This design was run with a modified .lib file in place of the original IHP SG13G2 PDK's. Gate delays, capacitances and power were changed (see the excerpt below), so these are not the results of the original IHP SG13G2. The PDK's .lef, .gds and wire RC files are unchanged.

[src/rtl/full_adder_1_4_wrapper.sv]
// Registered 4-bit ripple-carry adder from four 1-bit full-adder cells.
// Ports: clk_0, rst_0 (async high), in1_0..3, in2_0..3, cin_0 -> sum_0..3, cout_0.
module full_adder_1_4_wrapper (
  input  logic clk_0,
  input  logic rst_0,
  input  logic in1_0,
  input  logic in1_1,
  input  logic in1_2,
  input  logic in1_3,
  input  logic in2_0,
  input  logic in2_1,
  input  logic in2_2,
  input  logic in2_3,
  input  logic cin_0,
  output logic sum_0,
  output logic sum_1,
  output logic sum_2,
  output logic sum_3,
  output logic cout_0
);

  logic [3:0] a;
  logic [3:0] b;
  logic [3:0] s;
  logic [4:0] carry;
  logic [3:0] sum_q;
  logic       cout_q;

  assign a = {in1_3, in1_2, in1_1, in1_0};
  assign b = {in2_3, in2_2, in2_1, in2_0};
  assign carry[0] = cin_0;

  for (genvar i = 0; i < 4; i++) begin : g_cell
    assign s[i] = a[i] ^ b[i] ^ carry[i];
    assign carry[i+1] = (a[i] & b[i])
                      | (a[i] & carry[i])
                      | (b[i] & carry[i]);
  end

  always_ff @(posedge clk_0 or posedge rst_0) begin
    if (rst_0) begin
      sum_q  <= 4'h0;
      cout_q <= 1'b0;
    end else begin
      sum_q  <= s;
      cout_q <= carry[4];
    end
  end

  assign sum_0  = sum_q[0];
  assign sum_1  = sum_q[1];
  assign sum_2  = sum_q[2];
  assign sum_3  = sum_q[3];
  assign cout_0 = cout_q;

endmodule

[config.mk]
export PLATFORM = ihp-sg13g2
export DESIGN_NAME = full_adder_1_4_wrapper
export DESIGN_NICKNAME = d
export VERILOG_FILES = /design/src/rtl/full_adder_1_4_wrapper.sv
export SDC_FILE = /design/constraint.sdc
export NUM_CORES = 1
export LEC_CHECK = 0
export BUFFER_PORTS_ARGS = -buffer_cell sg13g2_buf_2
export CORE_AREA = 22 22 85 88
export CTS_CLUSTER_SIZE = 5
export DETAILED_ROUTE_END_ITERATION = 8
export DIE_AREA = 0 0 107 110
export LIB_FILES = /design/modified/sg13g2_stdcell_typ_1p20V_25C.lib
export PLACE_DENSITY = 0.35
export RECOVER_POWER = 25
export SLEW_MARGIN = 30
export SYNTH_ARGS = -nofsm -noshare
export SYNTH_HDL_FRONTEND = slang
export SYNTH_SLANG_ARGS = --single-unit
export TNS_END_PERCENT = 30
[constraint.sdc]
create_clock -name clk_0 -period 1.67 [get_ports clk_0]
set_input_delay 0.0835 -clock clk_0 [delete_from_list [all_inputs] [get_ports clk_0]]
set_output_delay 0.0835 -clock clk_0 [all_outputs]
set_load 0.01 [all_outputs]
[ihp-sg13g2_excerpts/config.mk]
# Excerpt of ihp-sg13g2/config.mk
# A value set with ?= is a default, which the design's own settings replace.
export DONT_USE_CELLS += \
sg13g2_lgcp_1 \
sg13g2_sighold \
sg13g2_slgcp_1 \
sg13g2_dfrbp_2
export IO_PLACER_V ?= Metal2
export IO_PLACER_H ?= Metal3
export MIN_ROUTING_LAYER    ?= Metal2
export MAX_ROUTING_LAYER    ?= Metal5
[ihp-sg13g2_excerpts/tech.lef]
# Excerpt of ihp-sg13g2/lef/sg13g2_tech.lef
LAYER Metal2
  TYPE ROUTING ;
  DIRECTION VERTICAL ;
  PITCH 0.48 ;
  WIDTH 0.20 ;
END Metal2
LAYER Metal3
  TYPE ROUTING ;
  DIRECTION HORIZONTAL ;
  PITCH 0.42 ;
  WIDTH 0.20 ;
END Metal3
LAYER Metal4
  TYPE ROUTING ;
  DIRECTION VERTICAL ;
  PITCH 0.48 ;
  WIDTH 0.20 ;
END Metal4
LAYER Metal5
  TYPE ROUTING ;
  DIRECTION HORIZONTAL ;
  PITCH 0.42 ;
  WIDTH 0.20 ;
END Metal5
# Excerpt of ihp-sg13g2/lef/sg13g2_stdcell.lef
SITE CoreSite
  CLASS CORE ;
  SIZE 0.48 BY 3.78 ;
END CoreSite
[ihp-sg13g2_excerpts/setRC.tcl]
# Excerpt of ihp-sg13g2/setRC.tcl
# Resistance in kohm and capacitance in pF, per um of wire. Final timing uses extracted values instead.
set_layer_rc -layer Metal2 -resistance 2.53519E-03 -capacitance 1.69121E-04
set_layer_rc -layer Metal3 -resistance 1.54329E-03 -capacitance 1.82832E-04
set_layer_rc -layer Metal4 -resistance 6.31424E-04 -capacitance 1.66454E-04
set_layer_rc -layer Metal5 -resistance 6.84051E-04 -capacitance 8.57431E-05
set_wire_rc -signal -resistance 2.07259E-03 -capacitance 1.73072E-04
set_wire_rc -clock -resistance 2.48603E-03 -capacitance 1.44812E-04
[ihp-sg13g2_excerpts/modified/cells.lib]
/* Modified .lib (not the original IHP SG13G2 values) */
/* Excerpt of the modified library that the flow read. Cells: for some kinds of gate, the type with
   the most instances after synthesis of run 1. It also covers part of the worst setup path after
   synthesis of run 1. Delay tables are given for some arcs of that path, cut to the rows and
   columns near its slews and loads. Where several tables fit an arc's edges, the slowest sets its
   delay; tables that set no delay on this path are left out. Further tables are examples, with
   their first few index points only. Everything else is left out. */
/* /design/modified/sg13g2_stdcell_typ_1p20V_25C.lib (modified) */
library (sg13g2_stdcell_typ_1p20V_25C) {
  delay_model : table_lookup;
  capacitive_load_unit (1,pf);
  leakage_power_unit : "1pW";
  time_unit : "1ns";
  voltage_unit : "1V";
  nom_voltage : 1.2;
  power_lut_template (POWER_7x7ds1) {
    variable_1 : input_transition_time;
    variable_2 : total_output_net_capacitance;
  }
  lu_table_template (TIMING_DELAY_7x7ds1) {
    variable_1 : input_net_transition;
    variable_2 : total_output_net_capacitance;
  }
  power_lut_template (passive_POWER_7x1ds1) {
    variable_1 : input_transition_time;
  }
  cell (sg13g2_a21oi_2) {
    area : 14.5152;
    cell_leakage_power : 352.577;
    pin (Y) {
      direction : "output";
      function : "!((A1*A2)+B1)";
      timing () {
        related_pin : "A1";
        timing_sense : negative_unate;
        timing_type : combinational;
        cell_fall (TIMING_DELAY_7x7ds1) {
          index_1 ("0.0186, 0.0966, 0.174, 0.3294");
          index_2 ("0.001, 0.0468");
          values ( \
            "0.046201, 0.171045", \
            "0.0815666, 0.224845", \
            "0.103252, 0.271986", \
            "0.133053, 0.34671" \
          );
        }
      }
    }
    pin (A1) {
      direction : "input";
      capacitance : 0.00720817;
      rise_capacitance : 0.00714006;
      fall_capacitance : 0.00727627;
    }
    pin (A2) {
      direction : "input";
      capacitance : 0.00753955;
      rise_capacitance : 0.00765249;
      fall_capacitance : 0.00742661;
    }
    pin (B1) {
      direction : "input";
      capacitance : 0.00699374;
      rise_capacitance : 0.00716925;
      fall_capacitance : 0.00681821;
    }
  }
  cell (sg13g2_and2_1) {
    area : 9.072;
    cell_leakage_power : 200.911;
    pin (X) {
      direction : "output";
      function : "(A*B)";
      timing () {
        related_pin : "A";
        timing_sense : positive_unate;
        timing_type : combinational;
        cell_rise (TIMING_DELAY_7x7ds1) {
          index_1 ("0.0186, 0.0966, 0.174");
          index_2 ("0.001, 0.0234, 0.039");
          values ( \
            "0.0464082, 0.0945574, 0.125149", \
            "0.068941, 0.117772, 0.14831", \
            "0.0837277, 0.133136, 0.163834" \
          );
        }
      }
    }
    pin (A) {
      direction : "input";
      capacitance : 0.00302565;
      rise_capacitance : 0.0030278;
      fall_capacitance : 0.00302348;
    }
    pin (B) {
      direction : "input";
      capacitance : 0.00301798;
      rise_capacitance : 0.0030815;
      fall_capacitance : 0.00295446;
    }
  }
  cell (sg13g2_dfrbpq_1) {
    area : 48.9888;
    cell_leakage_power : 775.984;
    pin (Q) {
      direction : "output";
      function : "IQ";
      timing () {
        related_pin : "CLK";
        timing_sense : non_unate;
        timing_type : rising_edge;
        cell_rise (TIMING_DELAY_7x7ds1) {
          index_1 ("0.0186, 0.0966, 0.174");
          index_2 ("0.001, 0.0234, 0.039");
          values ( \
            "0.164128, 0.232634, 0.278116", \
            "0.203577, 0.272687, 0.318291", \
            "0.23053, 0.299513, 0.345105" \
          );
        }
      }
    }
    pin (CLK) {
      direction : "input";
      capacitance : 0.00326822;
      rise_capacitance : 0.00350383;
      fall_capacitance : 0.00299334;
      internal_power () {
        rise_power (passive_POWER_7x1ds1) {
          index_1 ("0.0186, 0.0966");
          values ( \
            "0.0163493, 0.0157775" \
          );
        }
      }
    }
    pin (D) {
      direction : "input";
      capacitance : 0.00167515;
      rise_capacitance : 0.00166325;
      fall_capacitance : 0.00168707;
    }
    pin (RESET_B) {
      direction : "input";
      capacitance : 0.00600226;
      rise_capacitance : 0.00601398;
      fall_capacitance : 0.00599249;
    }
    ff (IQ,IQN) {
      clear : "RESET_B'";
      clocked_on : "CLK";
      next_state : "D";
    }
  }
  cell (sg13g2_inv_1) {
    area : 5.4432;
    cell_leakage_power : 72.4537;
    pin (Y) {
      direction : "output";
      function : "!(A)";
      timing () {
        related_pin : "A";
        timing_sense : negative_unate;
        timing_type : combinational;
        cell_rise (TIMING_DELAY_7x7ds1) {
          index_1 ("0.0186, 0.0966, 0.174");
          index_2 ("0.001, 0.0234");
          values ( \
            "0.0220042, 0.0908397", \
            "0.0426217, 0.136296", \
            "0.0529215, 0.172302" \
          );
        }
      }
    }
    pin (A) {
      direction : "input";
      capacitance : 0.00289612;
      rise_capacitance : 0.00294839;
      fall_capacitance : 0.00284387;
    }
  }
  cell (sg13g2_nand2_1) {
    area : 7.2576;
    cell_leakage_power : 95.8698;
    pin (Y) {
      direction : "output";
      function : "!(A*B)";
      timing () {
        related_pin : "B";
        timing_sense : negative_unate;
        timing_type : combinational;
        cell_fall (TIMING_DELAY_7x7ds1) {
          index_1 ("0.0186, 0.0966, 0.174");
          index_2 ("0.001, 0.0234, 0.039");
          values ( \
            "0.0368139, 0.134584, 0.201452", \
            "0.0626791, 0.173313, 0.241004", \
            "0.0776698, 0.206177, 0.277202" \
          );
        }
      }
    }
    pin (A) {
      direction : "input";
      capacitance : 0.00277049;
      rise_capacitance : 0.00281053;
      fall_capacitance : 0.00273045;
    }
    pin (B) {
      direction : "input";
      capacitance : 0.002859;
      rise_capacitance : 0.00297219;
      fall_capacitance : 0.00274579;
    }
  }
  cell (sg13g2_nor2_1) {
    area : 7.2576;
    cell_leakage_power : 117.751;
    pin (Y) {
      direction : "output";
      function : "!(A+B)";
      timing () {
        related_pin : "A";
        timing_sense : negative_unate;
        timing_type : combinational;
        cell_rise (TIMING_DELAY_7x7ds1) {
          index_1 ("0.0186, 0.0966, 0.174");
          index_2 ("0.001, 0.0234, 0.039");
          values ( \
            "0.0524349, 0.216146, 0.32837", \
            "0.0820133, 0.25505, 0.367651", \
            "0.098085, 0.288995, 0.403033" \
          );
        }
      }
    }
    pin (A) {
      direction : "input";
      capacitance : 0.00319271;
      rise_capacitance : 0.00316279;
      fall_capacitance : 0.00322264;
    }
    pin (B) {
      direction : "input";
      capacitance : 0.00306501;
      rise_capacitance : 0.00314241;
      fall_capacitance : 0.00298761;
    }
  }
  cell (sg13g2_o21ai_1) {
    area : 9.072;
    cell_leakage_power : 197.558;
    pin (Y) {
      direction : "output";
      function : "!((A1+A2)*B1)";
      timing () {
        related_pin : "A1";
        timing_sense : negative_unate;
        timing_type : combinational;
        cell_rise (TIMING_DELAY_7x7ds1) {
          index_1 ("0.0186, 0.0966");
          index_2 ("0.001, 0.0234, 0.039");
          values ( \
            "0.0848887, 0.284006, 0.42035", \
            "0.121092, 0.325161, 0.461863" \
          );
        }
      }
      timing () {
        related_pin : "A2";
        timing_sense : negative_unate;
        timing_type : combinational;
        cell_rise (TIMING_DELAY_7x7ds1) {
          index_1 ("0.0966, 0.174, 0.3294");
          index_2 ("0.001, 0.0234");
          values ( \
            "0.11163, 0.32003", \
            "0.137848, 0.36423", \
            "0.175674, 0.446395" \
          );
        }
      }
      internal_power () {
        related_pin : "B1";
        rise_power (POWER_7x7ds1) {
          index_1 ("0.0186, 0.0966, 0.174");
          index_2 ("0.001, 0.0234, 0.039");
          values ( \
            "0.00200232, 0.00260952, 0.00260051", \
            "0.00182099, 0.00233046, 0.00237654", \
            "0.0019963, 0.00215943, 0.00232065" \
          );
        }
      }
    }
    pin (A1) {
      direction : "input";
      capacitance : 0.00401214;
      rise_capacitance : 0.00412237;
      fall_capacitance : 0.00390191;
    }
    pin (A2) {
      direction : "input";
      capacitance : 0.00397531;
      rise_capacitance : 0.00419777;
      fall_capacitance : 0.00375286;
    }
    pin (B1) {
      direction : "input";
      capacitance : 0.00381946;
      rise_capacitance : 0.00392655;
      fall_capacitance : 0.00371237;
    }
  }
  cell (sg13g2_or2_1) {
    area : 9.072;
    cell_leakage_power : 264.258;
    pin (X) {
      direction : "output";
      function : "(A+B)";
      timing () {
        related_pin : "A";
        timing_sense : positive_unate;
        timing_type : combinational;
        cell_rise (TIMING_DELAY_7x7ds1) {
          index_1 ("0.0186, 0.0966, 0.174");
          index_2 ("0.001, 0.0234");
          values ( \
            "0.0428387, 0.0929792", \
            "0.0710831, 0.121621", \
            "0.0892977, 0.140497" \
          );
        }
      }
    }
    pin (A) {
      direction : "input";
      capacitance : 0.00338219;
      rise_capacitance : 0.00336924;
      fall_capacitance : 0.00339512;
    }
    pin (B) {
      direction : "input";
      capacitance : 0.00314705;
      rise_capacitance : 0.00321808;
      fall_capacitance : 0.00307602;
    }
  }
  cell (sg13g2_xnor2_1) {
    area : 14.5152;
    cell_leakage_power : 245.406;
    pin (Y) {
      direction : "output";
      function : "!(A^B)";
      timing () {
        related_pin : "B";
        timing_sense : positive_unate;
        timing_type : combinational;
        when : "A";
        cell_fall (TIMING_DELAY_7x7ds1) {
          index_1 ("0.0186, 0.0966");
          index_2 ("0.001, 0.0234");
          values ( \
            "0.0539549, 0.122393", \
            "0.0779685, 0.148216" \
          );
        }
      }
      internal_power () {
        related_pin : "B";
        rise_power (POWER_7x7ds1) {
          index_1 ("0.0186, 0.0966, 0.174");
          index_2 ("0.001, 0.0234, 0.039");
          values ( \
            "0.0132843, 0.0132291, 0.0129277", \
            "0.0127212, 0.0129845, 0.0129205", \
            "0.0127305, 0.0130077, 0.0129159" \
          );
        }
      }
    }
    pin (A) {
      direction : "input";
      capacitance : 0.00657749;
      rise_capacitance : 0.00661633;
      fall_capacitance : 0.00653866;
    }
    pin (B) {
      direction : "input";
      capacitance : 0.00595332;
      rise_capacitance : 0.00597824;
      fall_capacitance : 0.0059284;
    }
  }
}
The following results are with the modified .lib, not the original.
**Use of the excerpt's cells after synthesis of run 1**

Instances and area:

| cell type | count | area of all instances (um2) |
|---|---|---|
| xnor2_1 | 7 | 101.6 |
| dfrbpq_1 | 5 | 244.9 |
| o21ai_1 | 4 | 36.3 |
| nand2_1 | 4 | 29.0 |
| a21oi_2 | 1 | 14.5 |
| and2_1 | 1 | 9.1 |
| or2_1 | 1 | 9.1 |
| nor2_1 | 1 | 7.3 |
| inv_1 | 1 | 5.4 |
| other types (3) | 3 | 34.4 |
| total | 28 | 491.7 |

**Slew, load and delay along the worst setup path after synthesis of run 1**

OpenSTA, ideal clock, no wires.

- Path type: input to register
- Input arrival: 0.0835 ns

Arc by arc:

| cell type | arc | transitions | slew at the input (ns) | fanout | load (pF) | arc delay (ns) |
|---|---|---|---|---|---|---|
| o21ai_1 | A1 to Y | fall to rise | 0.0000 | 2 | 0.0102 | 0.1577 |
| a21oi_2 | A1 to Y | rise to fall | 0.1711 | 5 | 0.0205 | 0.1739 |
| o21ai_1 | A2 to Y | fall to rise | 0.1292 | 1 | 0.0030 | 0.1417 |
| nand2_1 | B to Y | rise to fall | 0.1051 | 1 | 0.0059 | 0.0891 |
| xnor2_1 | B to Y | fall to fall | 0.0574 | 1 | 0.0017 | 0.0680 |

- Arrival time: 0.7140 ns
- Required time: 1.5440 ns
- Setup slack: 0.8300 ns

The following results are with the modified .lib, not the original.
==> summary.md, run 1 <==
The synthesis-to-finish area growth is 34.69%. For the cell area after technology mapping, the log shows 491.7 µm². The cell with the most instances after synthesis was sg13g2_xnor2_1. Setup repair after global routing left no endpoint under its margin.

The floorplan step set the die width to 107 µm. The first detailed-routing pass took 2 iterations. Cell with the biggest individual delay on the critical path: sg13g2_o21ai_1. The sequential fraction of the synthesis area came out at 0.4982.

Counting tap cells, the placed design contains a total of 43 instances. The maximum net fanout on the critical path came out at 5. In this run the remaining antenna-violating nets after routing total 0. The first global-routing pass estimated 1.598 mm of wire.

The global-route congestion overflow total is 0. The Metal2 routed wirelength after detailed routing was 623 µm; the count of final hold-check violations was 0. The tools report the maximum level of the CTS H-tree as 1. The period utilization works out to 0.5318. The tap cell count is 0, and the total number of clock tree sinks is 5.

In the final layout, the multi-input gates occupy 241.3 µm². The run gives 0 as the max-slew violation total from the final report. The logs give 0 for the remaining routing DRC violations and 222 for the routed via count. The worst stage delay on the critical path was 0.21 ns; the placement-stage worst setup slack was 0.6466 ns.

Synthesis inferred 5 register bits. After detailed routing, the Metal3 layer carries 438 µm of wire. The logs give 6 for the pin count of the biggest net entering global routing and 0 µm for the amount of wire on Metal4 after detailed routing. Power spread over the standard cell area amounts to 695.6 nW/µm². The slew at the pin closest to its max-slew limit was 0.1949 ns. 16 I/O pins were placed. Standard cell core area: 4041 µm². The worst path in the final design needs a cycle of 0.8881 ns, including I/O delays and setup.

The sum of buffers and inverters on the critical path was 1. The post-detailed-route wirelength per cell works out to 22.60 µm. Class of the most critical setup path: in -> reg. The number of vias per cell came out at 4.723. Count of inserted antenna diode cells: 0.

For the total length of routed wires, the log shows 1.062 mm. The final setup violation count came out at 0. The congestion estimate from routability-driven global placement came to 0.4743.

For the peak supply drop, the log shows 0.0003067 V. The root buffer cell was sg13g2_buf_2. Walking the worst path, the cells encountered are buf_1, o21ai_1, a21oi_2, o21ai_1, nand2_1, xnor2_1.

Once layout is complete, the cells apart from fillers number 47. For the initial antenna violation count, the log shows 0. The die is 110 µm tall.

Across the run, the number of max-cap violations was 0. The die covers 11770 µm². After technology mapping, the gate count stands at 28. Summed over all cells, the static leakage comes to 325.9 nW. The run gives 5 as the number of DRC violations after detailed-routing iteration 0.

The port buffer count came out at 15. The tools report the number of distinct standard cells referenced by the synthesized netlist as 12. For the via count of the first global-routing pass, the log shows 252.

The cell with the most instances on the worst path was sg13g2_o21ai_1. TritonCTS built the clock tree. In this run, post-CTS repair resized a total of 0 instances.

Setup slack on the critical path of the routed design comes to 0.7819 ns. The commonest cells after synthesis are sg13g2_xnor2_1 (7), sg13g2_dfrbpq_1 (5), sg13g2_nand2_1 (4), sg13g2_o21ai_1 (4). STA puts the critical path data required time at 1.69 ns. For the worst setup path, the data arrival time is 0.91 ns. Clock-pin slew was measured on the worst setup and hold paths at 0.04 ns. The number of clock buffers added by TritonCTS is 3.

The proportion of netlist area held by the largest area contributor came out at 0.4982. Dividing the synthesized area by the synthesized cell count gives 17.56 µm². The logs give 0.01384 for the all-layer global routing usage and 0 for the post-CTS repair timing setup buffer count.

For this run, the leading register cell type out of synthesis is sg13g2_dfrbpq_1. The effective utilization at floorplan is 0.1217. Timing would allow up to 1.126 GHz. By area the synthesized netlist is led by sg13g2_dfrbpq_1 (50%), sg13g2_xnor2_1 (21%), sg13g2_o21ai_1 (7.4%). After the last flow step, the layout net total stands at 59.

The kind of cell with the highest combined delay along the critical path is compound AO/OA/AOI/OAI gates. The warning count from the yosys run was 1; the share of layout cells above drive strength 1 was 0.4043. Row generation in the floorplan step produced 17 rows. For the worst slew margin relative to its limit, the log shows 0.9223.

The flow ran to the end, and the final reports show no timing, DRC or antenna violations. The tools report the critical path launch point type as an input pin. After routing, the total negative slack on setup checks comes to 0 ns. The run gives 244.9 µm² as the area taken by flip-flops and latches. STA classifies the critical path endpoint as a flop. Synthesis produced a netlist with a net count of 39. The min-delay analysis places its worst path in the category in -> reg.

The run gives 0 as the number of hold buffers added after CTS. The logs give 2 for the number of buffers between clock root and the deepest sink and 318 for the total of fill cells in the finished design. The max-fanout violation count is 0. Largest area contributor in the netlist: sg13g2_dfrbpq_1.
stage by stage:
step,area (µm²),power (mW),util,hold slack [ns]
3_5_place_dp,627.8,0.3552,0.1554,0.2420
4_1_cts,664.1,0.4653,0.1643,0.09477
6_report,662.3,0.4607,0.1639,0.09260
3_3_place_gp,627.8,0.3550,0.1554,0.2399
2_1_floorplan,491.7,0.3126,-,0.1571
5_1_grt,662.3,0.4765,0.1639,0.09913
state kept, by name, indices dropped and copies added, names as in the netlist:
name and count:
sum_q 4, cout_0 1
report_power, final:
part	internal [mW]	switching [mW]	total [mW]
Clock	0.0774	0.0330	0.111
Sequential	0.272	0.00284	0.275
Combinational	0.0464	0.0288	0.0752
final timing paths:
| path | from | endpoint | slack (ns) | cells past startpoint |
|---|---|---|---|---|
| min in group asynchronous | rst_0 | cout_0$_DFF_PP0_ | 0.28 | 2 |
| worst min-delay path | in2_0 | sum_q[0]$_DFF_PP0_ | 0.09 | 2 |
| worst max-delay path | cin_0 | sum_q[3]$_DFF_PP0_ | 0.78 | 6 |
| max in group asynchronous | rst_0 | sum_q[0]$_DFF_PP0_ | 1.37 | 2 |
routing by layer:
layer / track usage / up-vias / part of all wire
Metal2: 0.03840 / 89 / 0.59
Metal5: 0 / - / 0
Metal1: - / 133 / -
Metal3: 0.01911 / 0 / 0.41
Metal4: 0 / 0 / 0
kinds of logic after synthesis:
logic type,after synthesis,synth area share
compound gates,7,0.1438
simple gates,7,0.1107
xor+xnor,8,0.2362
buf+inv,1,0.01107
flops,5,0.4982
cells in the final DEF, fill, tap and decap left out:
master	instances
sg13g2_nand2_1	4
sg13g2_dfrbpq_1	5
sg13g2_buf_1	1
sg13g2_or2_1	1
sg13g2_buf_2	18
sg13g2_xnor2_1	7
sg13g2_inv_1	1
sg13g2_a21oi_1	1
sg13g2_a21oi_2	1
sg13g2_nor2_1	1
sg13g2_a22oi_1	1
sg13g2_and2_1	1
sg13g2_o21ai_1	4
sg13g2_xor2_1	1
area by class of cell:
type,count,area share
clock buffer,4,0.05479
inverter,1,0.008219
multi-input combinational,22,0.3644
sequential,5,0.3699
timing repair buffer,15,0.2027
Power figures use the tool's default switching activity.
==> run 2: changes to the inputs <==
Settings changed: PLACE_DENSITY 0.35 to 0.36.
Clock period 1.67 ns to 0.8 ns, I/O delays scaled along.
The following results are with the modified .lib, not the original.
==> summary.md, run 2 (same netlist as run 1, synthesis figures left out) <==
The run finished with clean final reports. The total of fill cells in the finished design was 309 (-2.8%). Counting flops per register, the top entry is sum_q.

The number of top-level pins is 16 (unchanged), and the floorplan die width is 107 µm (unchanged). The number of flip-flops under the largest register name works out to 4 (unchanged). The worst slew margin relative to its limit is 0.9219 (about the same), and the static leakage power is 319.2 nW (-2.1%). Share of layout cells above drive strength 1: 0.3750 (-0.02926). The post-detailed-route wirelength per cell came out at 19.80 µm (-12%). The worst setup path is of the in -> reg kind.

The tools report the nature of the critical path endpoint as a flop. The logs give 56 (+19%) for the final cell count without fillers and 0.1217 (unchanged) for the effective utilization at floorplan. The global-route layer with the greatest usage was Metal2. The placement-stage worst setup slack is -0.1262 ns (-0.7728 ns). The final setup violation count is 0 (unchanged).

The global-route wire length before repair was 1.598 mm (unchanged). The max-cap violation count was 0 (unchanged). The tools report the number of buffers created by CTS as 3 (unchanged). The area of combinational cells with multiple inputs is 241.3 µm² (unchanged), and the detailed-routing iteration count for the pre-antenna-repair pass is 2 (unchanged). The data required time of the critical path was 0.82 ns (-0.87 ns); the remaining routing DRC violations was 0 (unchanged).

Max-fanout violation count: 0 (unchanged). The worst hold path class is in -> reg. The peak supply drop is 0.001023 V (+230%).

The data arrival time of the critical path was 0.77 ns (-0.14 ns); the layout net count was 68 (+15%). The via count of the first global-routing pass is 278 (+10%), and the maximum net fanout on the critical path is 4 (-1). The area taken by flip-flops and latches is 244.9 µm² (unchanged), and the clock-pin slew on the worst setup and hold paths is 0.04 ns (about the same). Final sum of negative setup slack: 0 ns (unchanged). The routing usage on Metal2 was 0.03391 (-0.004493); the final weighted congestion of routability-driven global placement was 0.4889 (+3.1%).

The overall die height is 110 µm (unchanged), and the number of vias per cell is 4.357 (-7.8%). The number of routed nets with antenna violations was 0 (unchanged). The tools report the worst hold slack after final layout as 0.09168 ns (-0.0009158 ns).

The slew at the pin closest to its max-slew limit came out at 0.1957 ns (+0.0007784 ns). The maximum level of the CTS H-tree came out at 1 (unchanged). The Metal3 global-route usage was 0.02389 (+0.004777); the power density normalized to cell area was 1275 nW/µm² (+83%). The logs give 4041 µm² (unchanged) for the standard cell core area and 0 (unchanged) for the tap cell count.

The count of inserted antenna diode cells was 0 (unchanged). The number of buffers between clock root and the deepest sink came out at 2 (unchanged). The critical path launch point type was an input pin. The run gives 1.331 GHz as the maximum operating frequency.

Routed via count: 244 (+9.9%). The run gives 0 (unchanged) as the initial antenna violation count. The number of DRC violations after detailed-routing iteration 0 is 8 (+3).

The run gives 0 (unchanged) as the Metal4 layer usage reported by global route. The total number of clock tree sinks was 5 (unchanged); the max-slew violation total from the final report was 0 (unchanged). The library cells used most frequently in the layout, excluding fill and tap cells, are sg13g2_buf_2 (18), sg13g2_buf_1 (8), sg13g2_xnor2_1 (7). The tree is rooted in a sg13g2_buf_2. The floorplan die area came out at 11770 µm² (unchanged). The post-layout minimum cycle time was 0.7511 ns.

For the least setup slack across all paths after layout, the log shows 0.04893 ns (-0.7330 ns). Setup repair after global routing could not meet its margin everywhere. For the number of hold buffers added after CTS, the log shows 0 (unchanged). The tools report the post-route core utilization as 0.1935 (+0.02964). The pin count of the biggest net entering global routing is 6 (unchanged). From synthesis to final layout, the design area changed by 59.04%.

The overall power of the completed layout is 0.9973 mW (+120%), and the total length of routed wires is 1.109 mm (+4.4%). Leaving out fill and tap cells, the most frequent cell in the layout is sg13g2_buf_2. The placement-stage cell area was 687.7 µm² (+9.5%). The run gives 17 (unchanged) as the row count.

Count of final hold-check violations: 0 (unchanged). The logs give 51 (+19%) for the placed instance count and 0.01420 (+0.0003594) for the all-layer global routing usage. The global-route congestion overflow total came out at 0 (unchanged). TritonCTS built the clock tree. The port buffer count is 15 (unchanged), and the period utilization is 0.9388. For the post-route cell area, the log shows 782.0 µm² (+18%).
## run 2: what timing repair did
| item | in CTS | in global routing |
|---|---|---|
| resized for setup | 0 | 3 |
| setup buffers | 0 | 1 |
| hold endpoints to repair | 0 | 0 |
| endpoints found under the setup margin | 0 | 2 |
## run 2: worst max-delay path: stages
cell and delay [ns]:
sg13g2_buf_16 0.05, sg13g2_o21ai_1 0.19, sg13g2_a21oi_2 0.17, sg13g2_o21ai_1 0.15, sg13g2_nand2_1 0.09, sg13g2_xnor2_1 0.07
## run 2: cell type report
type                       instances  share of cell area
clock buffer                       4             0.04640
timing repair buffer              24              0.3248
sequential                         5              0.3132
multi-input combinational         22              0.3086
inverter                           1            0.006961
## run 2: worst paths after layout
kind                       start                  to  slack (ns)  cells past startpoint
min                        in2_3  sum_q[3]$_DFF_PP0_        0.09                      3
max                        in1_0  sum_q[3]$_DFF_PP0_        0.05                      6
max in group asynchronous  rst_0  sum_q[0]$_DFF_PP0_        0.54                      2
min in group asynchronous  rst_0    cout_0$_DFF_PP0_        0.23                      2
## run 2: report_power, final
part | internal [mW] | switching (mW)
combinational | 0.129 | 0.0634
clock | 0.162 | 0.0691
sequential | 0.568 | 0.00583
total | 0.859 | 0.138
## run 2: metal layers
metal | vias to the layer above | share of wire | wire length [µm]
Metal1 | 151 | - | -
Metal2 | 93 | 0.51 | 565
Metal3 | 0 | 0.49 | 544
Metal5 | - | 0 | 0
Metal4 | 0 | 0 | 0
==> run 3: changes to the inputs <==
Settings changed: PLACE_DENSITY 0.36 to unset, PLACE_DENSITY_LB_ADDON set to 0.3.
The following results are with the modified .lib, not the original.
==> summary.md, run 3 (same netlist as run 1, synthesis figures left out) <==
The flow ran to the end, and the final reports show no timing, DRC or antenna violations. The layout net count was 66 (-2.9%). The tools report the worst hold slack after final layout as 0.1081 ns (+0.01638 ns). Placed instance count: 50 (-2.0%). For the number of buffers created by CTS, the log shows 3 (unchanged). The total length of routed wires is 1.099 mm (-0.90%), and the post-layout minimum cycle time is 0.7540 ns (+0.002978 ns).

For the floorplan die area, the log shows 11770 µm² (unchanged). The count of final hold-check violations was 0 (unchanged). The count of inserted antenna diode cells is 0 (unchanged). For the static leakage power, the log shows 319.6 nW (+0.12%). The routed via count came out at 243 (-0.41%). The run gives 0.001379 V (+35%) as the peak supply drop. In the layout the commonest cells are sg13g2_buf_2 (19), sg13g2_xnor2_1 (7), sg13g2_dfrbpq_1 (5), sg13g2_buf_1 (5). The global-route congestion overflow total was 0 (unchanged); the number of routed nets with antenna violations was 0 (unchanged). The max-fanout violation count came out at 0 (unchanged).

The overall power of the completed layout is 0.9943 mW (-0.30%). The standard cell core area is 4041 µm² (unchanged). The critical path in this run is classified as in -> reg.

Setup repair after global routing could not meet its margin everywhere. For the area of combinational cells with multiple inputs, the log shows 241.3 µm² (unchanged). The post-detailed-route wirelength per cell was 20.35 µm (+2.8%). More flip-flops sit in one register than any other, and that register is sum_q. The initial antenna violation count came out at 0 (unchanged). The logs give 0.1904 (-0.003143) for the post-route core utilization and 8 (unchanged) for the number of DRC violations after detailed-routing iteration 0. The port buffer count is 15 (unchanged), and the data arrival time of the critical path is 0.77 ns (about the same). The global-route wire length before repair is 1.605 mm (+0.44%), and the maximum level of the CTS H-tree is 1 (unchanged).

The nature of the critical path endpoint is a flop. The number of top-level pins was 16 (unchanged). The tap cell count is 0 (unchanged), and the final setup violation count is 0 (unchanged).

The via count of the first global-routing pass was 278 (unchanged). The max-cap violation count was 0 (unchanged); the synthesis-to-finish area growth was 56.46%. Number of vias per cell: 4.500 (+3.3%). The run gives 3 (+1) as the detailed-routing iteration count for the pre-antenna-repair pass. The maximum net fanout on the critical path works out to 5 (+1). The tools report the number of buffers between clock root and the deepest sink as 2 (unchanged). The run gives 0 (unchanged) as the max-slew violation total from the final report. The critical path launch point type was an input pin.

Period utilization: 0.9426 (+0.003722). The worst slew margin relative to its limit was 0.9280 (+0.006034). Most frequent standard cell in the layout excluding fill and tap cells: sg13g2_buf_2. The number of hold buffers added after CTS is 0 (unchanged). The effective utilization at floorplan was 0.1217 (unchanged); the total of fill cells in the finished design was 313 (+1.3%). The tools report the data required time of the critical path as 0.82 ns (about the same). The number of gates resized after cts is 0 (unchanged). The maximum operating frequency is 1.326 GHz (-0.39%), and the post-CTS repair timing setup buffer count is 0 (unchanged). The floorplan die width came out at 107 µm (unchanged). The cell sitting at the root of the clock tree is a sg13g2_buf_2.

For the final weighted congestion of routability-driven global placement, the log shows 0.5099 (+4.3%). TritonCTS built the clock tree. The area taken by flip-flops and latches came out at 244.9 µm² (unchanged). The share of layout cells above drive strength 1 works out to 0.4074 (+0.03241). The power density normalized to cell area was 1292 nW/µm² (+1.3%); the overall die height was 110 µm (unchanged). All-layer global routing usage: 0.01438 (+0.0001797).

The clock-pin slew on the worst setup and hold paths came out at 0.04 ns (about the same). The number of flip-flops under the largest register name is 4 (unchanged). Summed over all nets, the half-perimeter wirelength after detailed placement is 959.5 µm.

The total number of clock tree sinks was 5 (unchanged). The slew at the pin closest to its max-slew limit was 0.1806 ns (-0.01513 ns); the remaining routing DRC violations was 0 (unchanged). The pin count of the biggest net entering global routing is 6 (unchanged). Row count: 17 (unchanged).

The final cell count without fillers was 54 (-3.6%). In this run the worst hold path is classified as in -> reg.
run 3: cell types whose count changed in the layout (fill, tap and decap cells not counted), sizes merged:
cell,delta
buf,-2
run 3: area by class of cell:
cell class                 count  area share
clock buffer                   4     0.04717
inverter                       1    0.007075
multi-input combinational     22      0.3137
sequential                     5      0.3184
timing repair buffer          22      0.3137
run 3: path summary, 6_finish.rpt:
check	cells after the start	start	endpoint	slack, ns
max	6	cin_0	sum_q[3]$_DFF_PP0_	0.05
min	3	in1_2	sum_q[2]$_DFF_PP0_	0.11
max in group asynchronous	2	rst_0	sum_q[3]$_DFF_PP0_	0.55
min in group asynchronous	2	rst_0	sum_q[0]$_DFF_PP0_	0.23
run 3: worst max-delay path: stages:
cell            delay, ns
sg13g2_buf_16        0.05
sg13g2_o21ai_1       0.18
sg13g2_a21oi_2       0.18
sg13g2_o21ai_1       0.15
sg13g2_nand2_1       0.10
sg13g2_xnor2_1       0.08
run 3: power by group:
part	internal, mW	switching, mW
sequential	0.568	0.00566
combinational	0.128	0.0641
clock	0.162	0.0674
total	0.857	0.137
run 3: through the flow:
stage / instance area [µm²] / TNS, ns / setup slack [ns]
after floorplan: 491.7 / 0 / 0.003493
after global placement: 682.2 / -0.1690 / -0.1020
after detailed placement: 682.2 / -0.2213 / -0.1240
after CTS: 718.5 / 0 / 0.02572
after global routing: 769.3 / -0.01815 / -0.01815
final: 769.3 / 0 / 0.04595
run 3: layer usage:
metal	track usage	up-vias	share of wire	wire [µm]
Metal5	0	-	0	0
Metal3	0.02675	0	0.56	616
Metal2	0.03105	96	0.44	482
Metal1	-	147	-	-
Metal4	0	0	0	0
